==> src/rtl/arbitro_escrita_banco.sv <==
// -----------------------------------------------------------------------------
// arbitro_escrita_banco
//
// Write-port arbiter and initialization sequencer for the register bank
// (2^LARGURA_END registers of LARGURA_DADO bits, one write port).
//
// After reset it walks every register address and writes VALOR_INICIAL to
// each. Once that walk finishes, it shares the single write port between
// requester A (ULA writeback) and requester B (memory load writeback). Arbitration
// is round-robin and uses a req/ack handshake. All outputs are registered and
// drive the bank directly. The bank commits on the edge after they change.
//
// Optional feature (macro ARB_R0_ZERO_EN):
//   defined   -> a grant targeting register 0 still pulses Ack, but RegWrite
//                stays low, so R0 keeps its init value (hardwired zero).
//   undefined -> register 0 is an ordinary register.
//
// Ports:
//   Clock        in   single clock, all state on posedge
//   Reset        in   synchronous, active-high reset
//   ReqA/ReqB    in   write request, held until the matching Ack is seen
//   RegA/RegB    in   destination register, stable while Req is high
//   DadoA/DadoB  in   write data, stable while Req is high
//   AckA/AckB    out  one-cycle grant pulse
//   RegWrite     out  bank write enable
//   RegEscr      out  bank write address
//   DadoEscr     out  bank write data
//   Pronto       out  init sequence finished, requests are being serviced
//   Prioridade   out  round-robin pointer (0 = A preferred, 1 = B preferred)
// -----------------------------------------------------------------------------
module arbitro_escrita_banco #(
  parameter int unsigned                 LARGURA_DADO  = 8,
  parameter int unsigned                 LARGURA_END   = 3,
  parameter logic [LARGURA_DADO-1:0]     VALOR_INICIAL = 8'h00
) (
  input  logic                    Clock,
  input  logic                    Reset,
  input  logic                    ReqA,
  input  logic [LARGURA_END-1:0]  RegA,
  input  logic [LARGURA_DADO-1:0] DadoA,
  output logic                    AckA,
  input  logic                    ReqB,
  input  logic [LARGURA_END-1:0]  RegB,
  input  logic [LARGURA_DADO-1:0] DadoB,
  output logic                    AckB,
  output logic                    RegWrite,
  output logic [LARGURA_END-1:0]  RegEscr,
  output logic [LARGURA_DADO-1:0] DadoEscr,
  output logic                    Pronto,
  output logic                    Prioridade
);

  typedef enum logic {
    INICIALIZA = 1'b0,
    ATIVO      = 1'b1
  } estado_t;

  estado_t                 estado, estado_next;
  logic [LARGURA_END-1:0]  cont, cont_next;
  logic                    reg_write_next;
  logic [LARGURA_END-1:0]  reg_escr_next;
  logic [LARGURA_DADO-1:0] dado_escr_next;
  logic                    ack_a_next, ack_b_next;
  logic                    pronto_next;
  logic                    prioridade_next;

  // A requester whose Ack is currently high is the one that was just served.
  // Its Req is still up on this edge, so it must not be counted again.
  logic elegivel_a, elegivel_b;
  logic concede_a, concede_b;

  assign elegivel_a = ReqA && !AckA;
  assign elegivel_b = ReqB && !AckB;

  // Both eligible: Prioridade picks the winner. Otherwise, grant whichever one is eligible.
  assign concede_a = elegivel_a && (!elegivel_b || !Prioridade);
  assign concede_b = elegivel_b && (!elegivel_a ||  Prioridade);

  always_comb begin
    // NOTE: every output of this block gets a default first, so no path can
    // leave a variable unassigned and infer a latch.
    estado_next     = estado;
    cont_next       = cont;
    reg_write_next  = 1'b0;
    reg_escr_next   = RegEscr;
    dado_escr_next  = DadoEscr;
    ack_a_next      = 1'b0;
    ack_b_next      = 1'b0;
    pronto_next     = Pronto;
    prioridade_next = Prioridade;

    unique case (estado)
      INICIALIZA: begin
        // Requests are ignored here. A pending requester simply keeps Req high
        // until the walk is over.
        reg_write_next = 1'b1;
        reg_escr_next  = cont;
        dado_escr_next = VALOR_INICIAL;
        cont_next      = cont + 1'b1;
        if (cont == '1) begin
          estado_next = ATIVO;
          pronto_next = 1'b1;
        end
      end

      ATIVO: begin
        if (concede_a) begin
          ack_a_next      = 1'b1;
          reg_write_next  = 1'b1;
          reg_escr_next   = RegA;
          dado_escr_next  = DadoA;
          prioridade_next = 1'b1;
        end else if (concede_b) begin
          ack_b_next      = 1'b1;
          reg_write_next  = 1'b1;
          reg_escr_next   = RegB;
          dado_escr_next  = DadoB;
          prioridade_next = 1'b0;
        end
`ifdef ARB_R0_ZERO_EN
        // R0 acts as hardwired zero. The grant still completes the handshake,
        // but the bank never sees the write.
        if (reg_escr_next == '0) begin
          reg_write_next = 1'b0;
        end
`endif
      end

      default: begin
        estado_next = INICIALIZA;
      end
    endcase
  end

  always_ff @(posedge Clock) begin
    // NOTE: sequential state uses non-blocking assignments only. All registers
    // then update together from values sampled before the edge.
    if (Reset) begin
      estado     <= INICIALIZA;
      cont       <= '0;
      RegWrite   <= 1'b0;
      RegEscr    <= '0;
      DadoEscr   <= '0;
      AckA       <= 1'b0;
      AckB       <= 1'b0;
      Pronto     <= 1'b0;
      Prioridade <= 1'b0;
    end else begin
      estado     <= estado_next;
      cont       <= cont_next;
      RegWrite   <= reg_write_next;
      RegEscr    <= reg_escr_next;
      DadoEscr   <= dado_escr_next;
      AckA       <= ack_a_next;
      AckB       <= ack_b_next;
      Pronto     <= pronto_next;
      Prioridade <= prioridade_next;
    end
  end

endmodule

==> config.mk <==
export PLATFORM = ihp-sg13g2
export DESIGN_NAME = arbitro_escrita_banco
export DESIGN_NICKNAME = d
export VERILOG_FILES = /design/src/rtl/arbitro_escrita_banco.sv
export SDC_FILE = /design/constraint.sdc
export NUM_CORES = 1
export LEC_CHECK = 0
export BUFFER_PORTS_ARGS = -buffer_cell sg13g2_buf_2
export CAP_MARGIN = 20
export CORE_AREA = 18 18 81 84
export CTS_CLUSTER_DIAMETER = 80
export DETAILED_ROUTE_END_ITERATION = 10
export DIE_AREA = 0 0 99 102
export PLACE_DENSITY = 0.83
export SLEW_MARGIN = 20
export SYNTH_ARGS = -nofsm -noshare
export SYNTH_HDL_FRONTEND = slang
export SYNTH_SLANG_ARGS = --single-unit
==> constraint.sdc <==
create_clock -name Clock -period 2.9 [get_ports Clock]
set_clock_uncertainty 0.15 [all_clocks]
set_input_delay 0.29 -clock Clock [delete_from_list [all_inputs] [get_ports Clock]]
set_output_delay 0.29 -clock Clock [all_outputs]
set_load 0.005 [all_outputs]
Yosys cells after proc, flatten, opt, wreduce, memory -nomap -nowiden

Index checks and enable logic that the tools add are counted.

Register bits: 20
Output and inout bits: 16

Add/sub/neg operators: 1
Eq/ne operators: 2
Mux-type cells: 14
Bitwise gates (word level): 1
Reduce and logical (&&, ||, !) cells: 16

Operator list:

| operator            | number |
|---|---|
| $mux 8              | 2 |
| $pmux 8 s2          | 1 |
| $mux 1              | 7 |
| $mux 3              | 2 |
| $pmux 3 s2          | 1 |
| $logic_not 1->1     | 5 |
| $logic_and 1x1->1   | 4 |
| $reduce_and 2->1    | 2 |
| $add 3x1->3 const B | 1 |
| $eq 3x3->1 const B  | 1 |
| $ne 3x1->1 const B  | 1 |
| $reduce_or 3->1     | 1 |
| $logic_or 1x1->1    | 2 |
| $pmux 1 s2          | 1 |
| $reduce_bool 2->1   | 1 |
| $reduce_or 2->1     | 1 |
| $not 1->1           | 1 |

Longest topological paths before layout

Gate-level depths: netlist (run 1).

Word-level depth: 8
Gate-level depth with buffers: 6

Worst setup path before layout (run 1)

OpenSTA, ideal clock, no wires.

Kind: input -> register
From: input ReqA
To: register RegEscr[1]
Library setup time: 0.119 ns
Data arrival time: 0.867 ns
Data required time: 2.631 ns
Setup slack: 1.764 ns
Cell stages on the path: 6
Buffers on the path: 2
Cells stage by stage: nand2b_1 > buf_4 > a21oi_2 > buf_8 > mux2_1 > a21o_1

Cells in the longest elaborated chain, start to end: 5

RTL lines:

| element                | line | source |
|---|---|---|
| start: declaration     | 38   | `input logic ReqA,` |
| $logic_and 1x1->1 *    | 72   | `assign elegivel_a = ReqA && !AckA;` |
| $logic_not 1->1        | 77   | `assign concede_b = elegivel_b && (!elegivel_a \|\| Prioridade);` |
| $logic_or 1x1->1       | 77   |  |
| $logic_and 1x1->1      | 77   |  |
| $ne 3x1->1 (no line)   | -    |  |
| end signal: assignment | 152  | `RegEscr <= reg_escr_next;` |
| end: declaration       | 47   | `output logic [LARGURA_END-1:0] RegEscr,` |

Every way passes the cells marked *; elsewhere a longest branch is shown, timed or not.
A chain may end at the register's enable or synchronous reset.

Final worst setup path (run 1)

From: register AckA
To: register DadoEscr[5]

Cells in the longest elaborated chain, start to end: 6

RTL lines:

| element                  | line | source |
|---|---|---|
| start: declaration       | 41   | `output logic AckA,` |
| start signal: assignment | 154  | `AckA <= ack_a_next;` |
| $logic_not 1->1 *        | 72   |  |
| $logic_and 1x1->1 *      | 72   |  |
| $logic_not 1->1          | 77   |  |
| $logic_or 1x1->1         | 77   |  |
| $logic_and 1x1->1        | 77   |  |
| $ne 3x1->1 (no line)     | -    |  |
| end signal: assignment   | 153  | `DadoEscr <= dado_escr_next;` |
| end: declaration         | 48   | `output logic [LARGURA_DADO-1:0] DadoEscr,` |

Marks and branches as above.

==> flow_metrics.py, run 1 <==
metrics = {
    "logic_synthesis": {
        "synth_ff_type": "dfrbpq_1",
        "yosysSeqAreaShare_pct": 54.3,
        "synth_common_cells": "nor2_1 (25), dfrbpq_1 (20), nor3_1 (11)",
        "yosysMostFrequentCell": "nor2_1",
        "yosys-top-cells-area": "dfrbpq_1 (54%), nor2_1 (10%), nor3_1 (5.5%)",
        "syn-cell-area_sq_um": 1810,
        "synth-seq-cells": 20,
        "synth_cell_type_count": 23,
        "ys_warn_count": 1,
        "synth_top_area_cell": "dfrbpq_1",
        "synth.top_cell.area_share_pct": 54.3,
        "syn_area_per_cell_sq_um": 17.0,
        "synth_cells": 106,
    },
    "timing": {
        "min_period_ns": 1.26,
        "setup_violations": 0,
        "tightestPinTransition_ns": 0.205,
        "hold_viol": 0,
        "whs_ns": 0.102,
        "fanout_violations": 0,
        "fin_crit_sh_pct": 43.6,
        "slew_viol_final": 0,
        "setup_tns_ns": 0,
        "slew-limit-headroom_pct": 91.8,
        "fmax_ghz": 0.791,
        "grt_setup_unrepaired": "no",
    },
    "route": {
        "drtAntennaViolNets": 0,
        "routed_wirelength_mm": 3.82,
        "via_count": 897,
        "dr.pass1.iters": 4,
        "wl_per_cell_um": 22.3,
        "drc": 0,
        "drtIter0Drc": 75,
        "via_per_inst": 5.25,
    },
    "placement": {
        "hpwlAfterDp_mm": 3.20,
        "gp_congestion": 0.562,
        "io_buffers": 41,
    },
    "worst_setup_path": {
        "path_common_cell": "buf_1",
        "worstPathArrival_ns": 1.16,
        "timing.critical_path.from_type": "flip-flop",
        "startpoint": "AckA",
        "worstReg2RegStart": "AckA",
        "crit_slowest_cell": "dfrbpq_1",
        "cp_slowest_stage_delay_ns": 0.18,
        "worstPathCellList": "nand2b_1, buf_1, a21oi_2, buf_1, nor3_1, nor4_1",
        "worstSetupEndpointType": "flip-flop",
        "crit_required_ns": 2.80,
        "critPathKind": "flip-flop to flip-flop",
        "cp_max_fo": 7,
    },
    "layout": {
        "drive_gt1_share_pct": 28.7,
        "diodes": 0,
        "synthToLayoutAreaGrowth_pct": 28.8,
        "nFillCells": 233,
        "final_net_count": 199,
    },
    "pwr": {
        "clkPwrFrac_pct": 17.2,
        "p_per_area_nw_per_um2": 222,
        "p_int_mw": 0.435,
        "switchingPower_mw": 0.0811,
        "power.leakage_nw": 114,
        "pwr-share-seq_pct": 74.2,
        "swShare_pct": 15.7,
        "combPwrFrac_pct": 8.6,
        "ir_drop_v": 0.00145,
    },
    "clock_network": {
        "path_clk_slew_ns": 0.05,
        "cts_resized": 0,
        "post-cts-setup-buffers": 0,
        "cts_buffers": 5,
        "cts_max_level": 2,
        "cts_root_buffer": "buf_2",
        "clk_path_buf_depth": 2,
        "cts_hold_buf": 0,
        "clock_latency_ns": 0.19,
        "cts_tree": "done",
        "numClockSinks": 20,
    },
    "die": {
        "dieArea_sq_um": 10100,
        "fp.dieH_um": 102,
        "start_util_pct": 45.0,
        "ios": 42,
        "n_tap_cell": 0,
        "row_count": 17,
        "fp.dieW_um": 99,
        "coreArea_sq_um": 4010,
    },
    "worst_hold_path": {
        "hold_class": "input pin to flip-flop",
        "hold_start": "Reset",
    },
    "global_routing": {
        "grt_pass1_wl_mm": 5.88,
        "grtUsageTotal_pct": 5.62,
        "grt_pass1_vias": 913,
        "grt_remaining_overflow": 0,
        "antenna_found_initial": 0,
        "grt_max_degree": 9,
    },
    "outcome": {
        "status": "finished, final reports clean",
    },
    "run": {
        "cap_violations": 0,
    },
}
[stage by stage]
| step | instance area (sq um) | setup slack [ns] | instances | utilization [%] | power, mW |
|---|---|---|---|---|---|
| floorplan | 1940 | 1.76 | 125 | - | 0.415 |
| global placement | 2280 | 1.54 | 166 | 56.9 | 0.431 |
| detailed placement | 2280 | 1.49 | 166 | 56.9 | 0.433 |
| CTS | 2330 | 1.63 | 171 | 58.0 | 0.520 |
| global route | 2330 | 1.53 | 171 | 58.0 | 0.536 |
| finish | 2330 | 1.64 | 171 | 58.0 | 0.516 |
[metal layers]
metal   up-vias  global-route usage (%)  routed length, um
Metal4        0                   0.188                126
Metal2      384                    14.5               2080
Metal1      487                       -                  -
Metal5        -                       0                  0
Metal3       26                    8.40               1610
[path summary, 6_finish.rpt]
check	cells past startpoint	slack, ns	endpoint
hold reg to reg	2	0.14	Pronto
hold / removal	2	0.10	RegWrite
setup reg to reg	6	1.64	DadoEscr[5]
setup / recovery	6	1.64	DadoEscr[5]
[power by group through the flow]
stage	clock, mW	sequential (mW)	combinational [mW]
2_1_floorplan	0	0.388	0.0273
3_3_place_gp	0	0.389	0.0426
3_5_place_dp	0	0.389	0.0436
4_1_cts	0.0936	0.383	0.0438
5_1_grt	0.103	0.383	0.0494
6_report	0.0891	0.383	0.0443
[final cells by class]
type / instances / area [sq um] / area share [%]
repair buffers: 48 / 423 / 18.2
multi-input cells: 76 / 722 / 31.0
flip-flops and latches: 20 / 980 / 42.1
clock buffers: 5 / 45.4 / 1.95
inverters: 2 / 10.9 / 0.468
tie cells: 20 / 145 / 6.24
[cell usage in the layout (no fill, tap or decap), drive strengths merged, types with 2 or more instances in the layout]
master  count
nand4       3
buf        53
nor4        8
a21oi       8
nor2       25
nor2b       2
nor3       11
tiehi      20
mux2        3
dfrbpq     20
and2        2
a21o        4
inv         2
nand2       5
nand2b      3
[critical path: cells and delay by family, from the launching register on]
kind	cells	cell delay, ns
compound gates	1	0.14
flops	1	0.18
buf+inv	2	0.32
simple gates	3	0.34
[registers in the layout (all words and copies together), names as in the netlist]
name,count
estado,1
RegWrite,1
AckB,1
Prioridade,1
DadoEscr,8
cont,3
RegEscr,3
Pronto,1
AckA,1
[kinds of logic after synthesis]
group	share of synthesized area [%]
compound gates	7.14
flops	54.3
simple gates	28.2
buf+inv	5.33
other cells	0.402
xor+xnor	1.61
mux	3.02
(Power assumes the default switching activity.)
==> run 2, diff against run 1 <==
clock period = 1.2 ns   (was 2.9 ns; I/O delays follow)
==> run 2 against run 1 <==
Effect of this change:
- via count is 2.8% higher
- register-to-register slack worse by 1.6 ns
- global-route usage is 0.27 points higher
- hold slack worse by 0.097 ns
- non-clock buffer count is 11 higher
- sequential power is 140% higher
- clock power is 140% higher
- critical path depth is 1 lower
- sequential share of layout area is 3.0 points lower
- worst setup slack worse by 1.6 ns
- first-iteration DRC count is 8.0% lower
- critical path type unchanged
- highest routed layer unchanged
==> flow_metrics.py, run 2 (same netlist as run 1, synthesis figures left out) <==
metrics = {
    "outcome": {
        "status": "finished, final reports clean",
    },
    "timing": {
        "tightestPinTransition_ns": 0.222,
        "fmax_ghz": 0.897,
        "min_period_ns": 1.12,
        "slew_viol_final": 0,
        "fin_crit_sh_pct": 92.9,
        "layout_setup_ws_ns": 0.0848,
        "setup_violations": 0,
        "grt_setup_unrepaired": "no",
        "hold_viol": 0,
        "fanout_violations": 0,
        "slew-limit-headroom_pct": 91.2,
        "setup_tns_ns": 0,
    },
    "global_routing": {
        "grt_max_degree": 9,
        "grt_pass1_wl_mm": 6.36,
        "grtUsageTotal_pct": 5.89,
        "grt_remaining_overflow": 0,
        "antenna_found_initial": 0,
        "grt_pass1_vias": 963,
    },
    "layout": {
        "largestRegisters": "DadoEscr x8, RegEscr x3, cont x3",
        "regMostFlops": "DadoEscr",
        "diodes": 0,
        "synthToLayoutAreaGrowth_pct": 38.7,
        "final_common_cell": "buf_2",
        "mostFrequentLayoutCells": "buf_2 (50), nor2_1 (25), dfrbpq_1 (20), tiehi (20), nor3_1 (11)",
        "stdcell_area_sq_um": 2500,
        "drive_gt1_share_pct": 30.2,
        "finalNonFillerCells": 182,
        "largest_reg_flops": 8,
        "final_net_count": 210,
    },
    "route": {
        "routed_wirelength_mm": 3.99,
        "drtAntennaViolNets": 0,
        "drtIter0Drc": 69,
        "via_count": 922,
        "via_per_inst": 5.07,
        "drc": 0,
        "wl_per_cell_um": 21.9,
        "dr.pass1.iters": 4,
    },
    "clock_network": {
        "cts_max_level": 2,
        "path_clk_slew_ns": 0.05,
        "clk_path_buf_depth": 2,
        "clock_latency_ns": 0.18,
        "cts_buffers": 5,
        "cts_tree": "done",
        "cts_root_buffer": "buf_2",
        "numClockSinks": 20,
    },
    "worst_setup_path": {
        "worstSetupEndpointType": "flip-flop",
        "cp_max_fo": 8,
        "worstPathCellList": "nand2b_2, and2_1, buf_4, nor3_1, nor4_1",
        "crit_required_ns": 1.09,
        "cp_slowest_stage_delay_ns": 0.21,
        "critPathKind": "flip-flop to flip-flop",
        "crit_slowest_cell": "dfrbpq_1",
        "timing.critical_path.from_type": "flip-flop",
        "worstPathArrival_ns": 1.01,
    },
    "pwr": {
        "p_per_area_nw_per_um2": 506,
        "total_power_mw": 1.27,
        "ir_drop_v": 0.00440,
        "power.leakage_nw": 109,
    },
    "die": {
        "fp.dieH_um": 102,
        "start_util_pct": 45.0,
        "n_tap_cell": 0,
        "row_count": 17,
        "coreArea_sq_um": 4010,
        "ios": 42,
        "dieArea_sq_um": 10100,
        "fp.dieW_um": 99,
    },
    "placement": {
        "place_inst": 166,
        "io_buffers": 41,
        "hpwlAfterDp_mm": 3.20,
        "gp_congestion": 0.548,
        "placed_area_sq_um": 2290,
        "dp_slack_ns": 0.0361,
    },
    "worst_hold_path": {
        "hold_class": "input pin to flip-flop",
    },
    "run": {
        "cap_violations": 0,
    },
}
==> run 2: changes by cell type in the layout (fill, tap and decap cells not counted), sizes merged <==
cell | previous run | this run
dlygate4sd3 | 0 | 8
buf | 53 | 55
dlygate4sd2 | 0 | 1
==> run 2: final cells by class <==
type / count / area (sq um)
tie cells: 20 / 145
fillers: 210 / 1510
flip-flops and latches: 20 / 980
multi-input cells: 76 / 726
inverters: 2 / 10.9
repair buffers: 59 / 597
clock buffers: 5 / 45.4
==> run 2: worst max-delay path: cells and delay by family (launching register included) <==
kind	cells	cell delay [ns]
and+or+nand+nor	4	0.47
DFF	1	0.21
buffers and inverters	1	0.13
==> run 2: where the power goes <==
part / internal, mW / switching, mW
Combinational: 0.0711 / 0.0593
Clock: 0.0827 / 0.129
Sequential: 0.917 / 0.00811
==> run 2: worst paths after layout <==
| path | start | to | slack (ns) | depth (start not counted) |
|---|---|---|---|---|
| worst max register to register | AckB | DadoEscr[1] | 0.08 | 5 |
| worst min-delay path | DadoA[4] | DadoEscr[4] | 0.005 | 3 |
| worst max-delay path | AckB | DadoEscr[1] | 0.08 | 5 |
| worst min register to register | Pronto | Pronto | 0.15 | 2 |
==> run 2: stage by stage <==
step	hold slack [ns]	utilization [%]
detailed placement	0.138	57.0
global route	0.0116	62.4
CTS	0.000459	61.8
floorplan	0.0853	-
finish	0.00496	62.4
global placement	0.122	57.0
==> run 2: what timing repair did <==
item / in CTS / in global routing
hold buffers: 9 / 0
hold endpoints to repair: 13 / 0
endpoints found under the setup margin: 0 / 8
setup buffers: 0 / 2
gates resized for setup: 0 / 4
==> run 2: layer usage <==
metal   wire, um  vias to the layer above  track usage, %
Metal1         -                      511               -
Metal2      2310                      393            15.8
Metal3      1620                       18            8.51
Metal4        63                        0               0
Metal5         0                        -               0
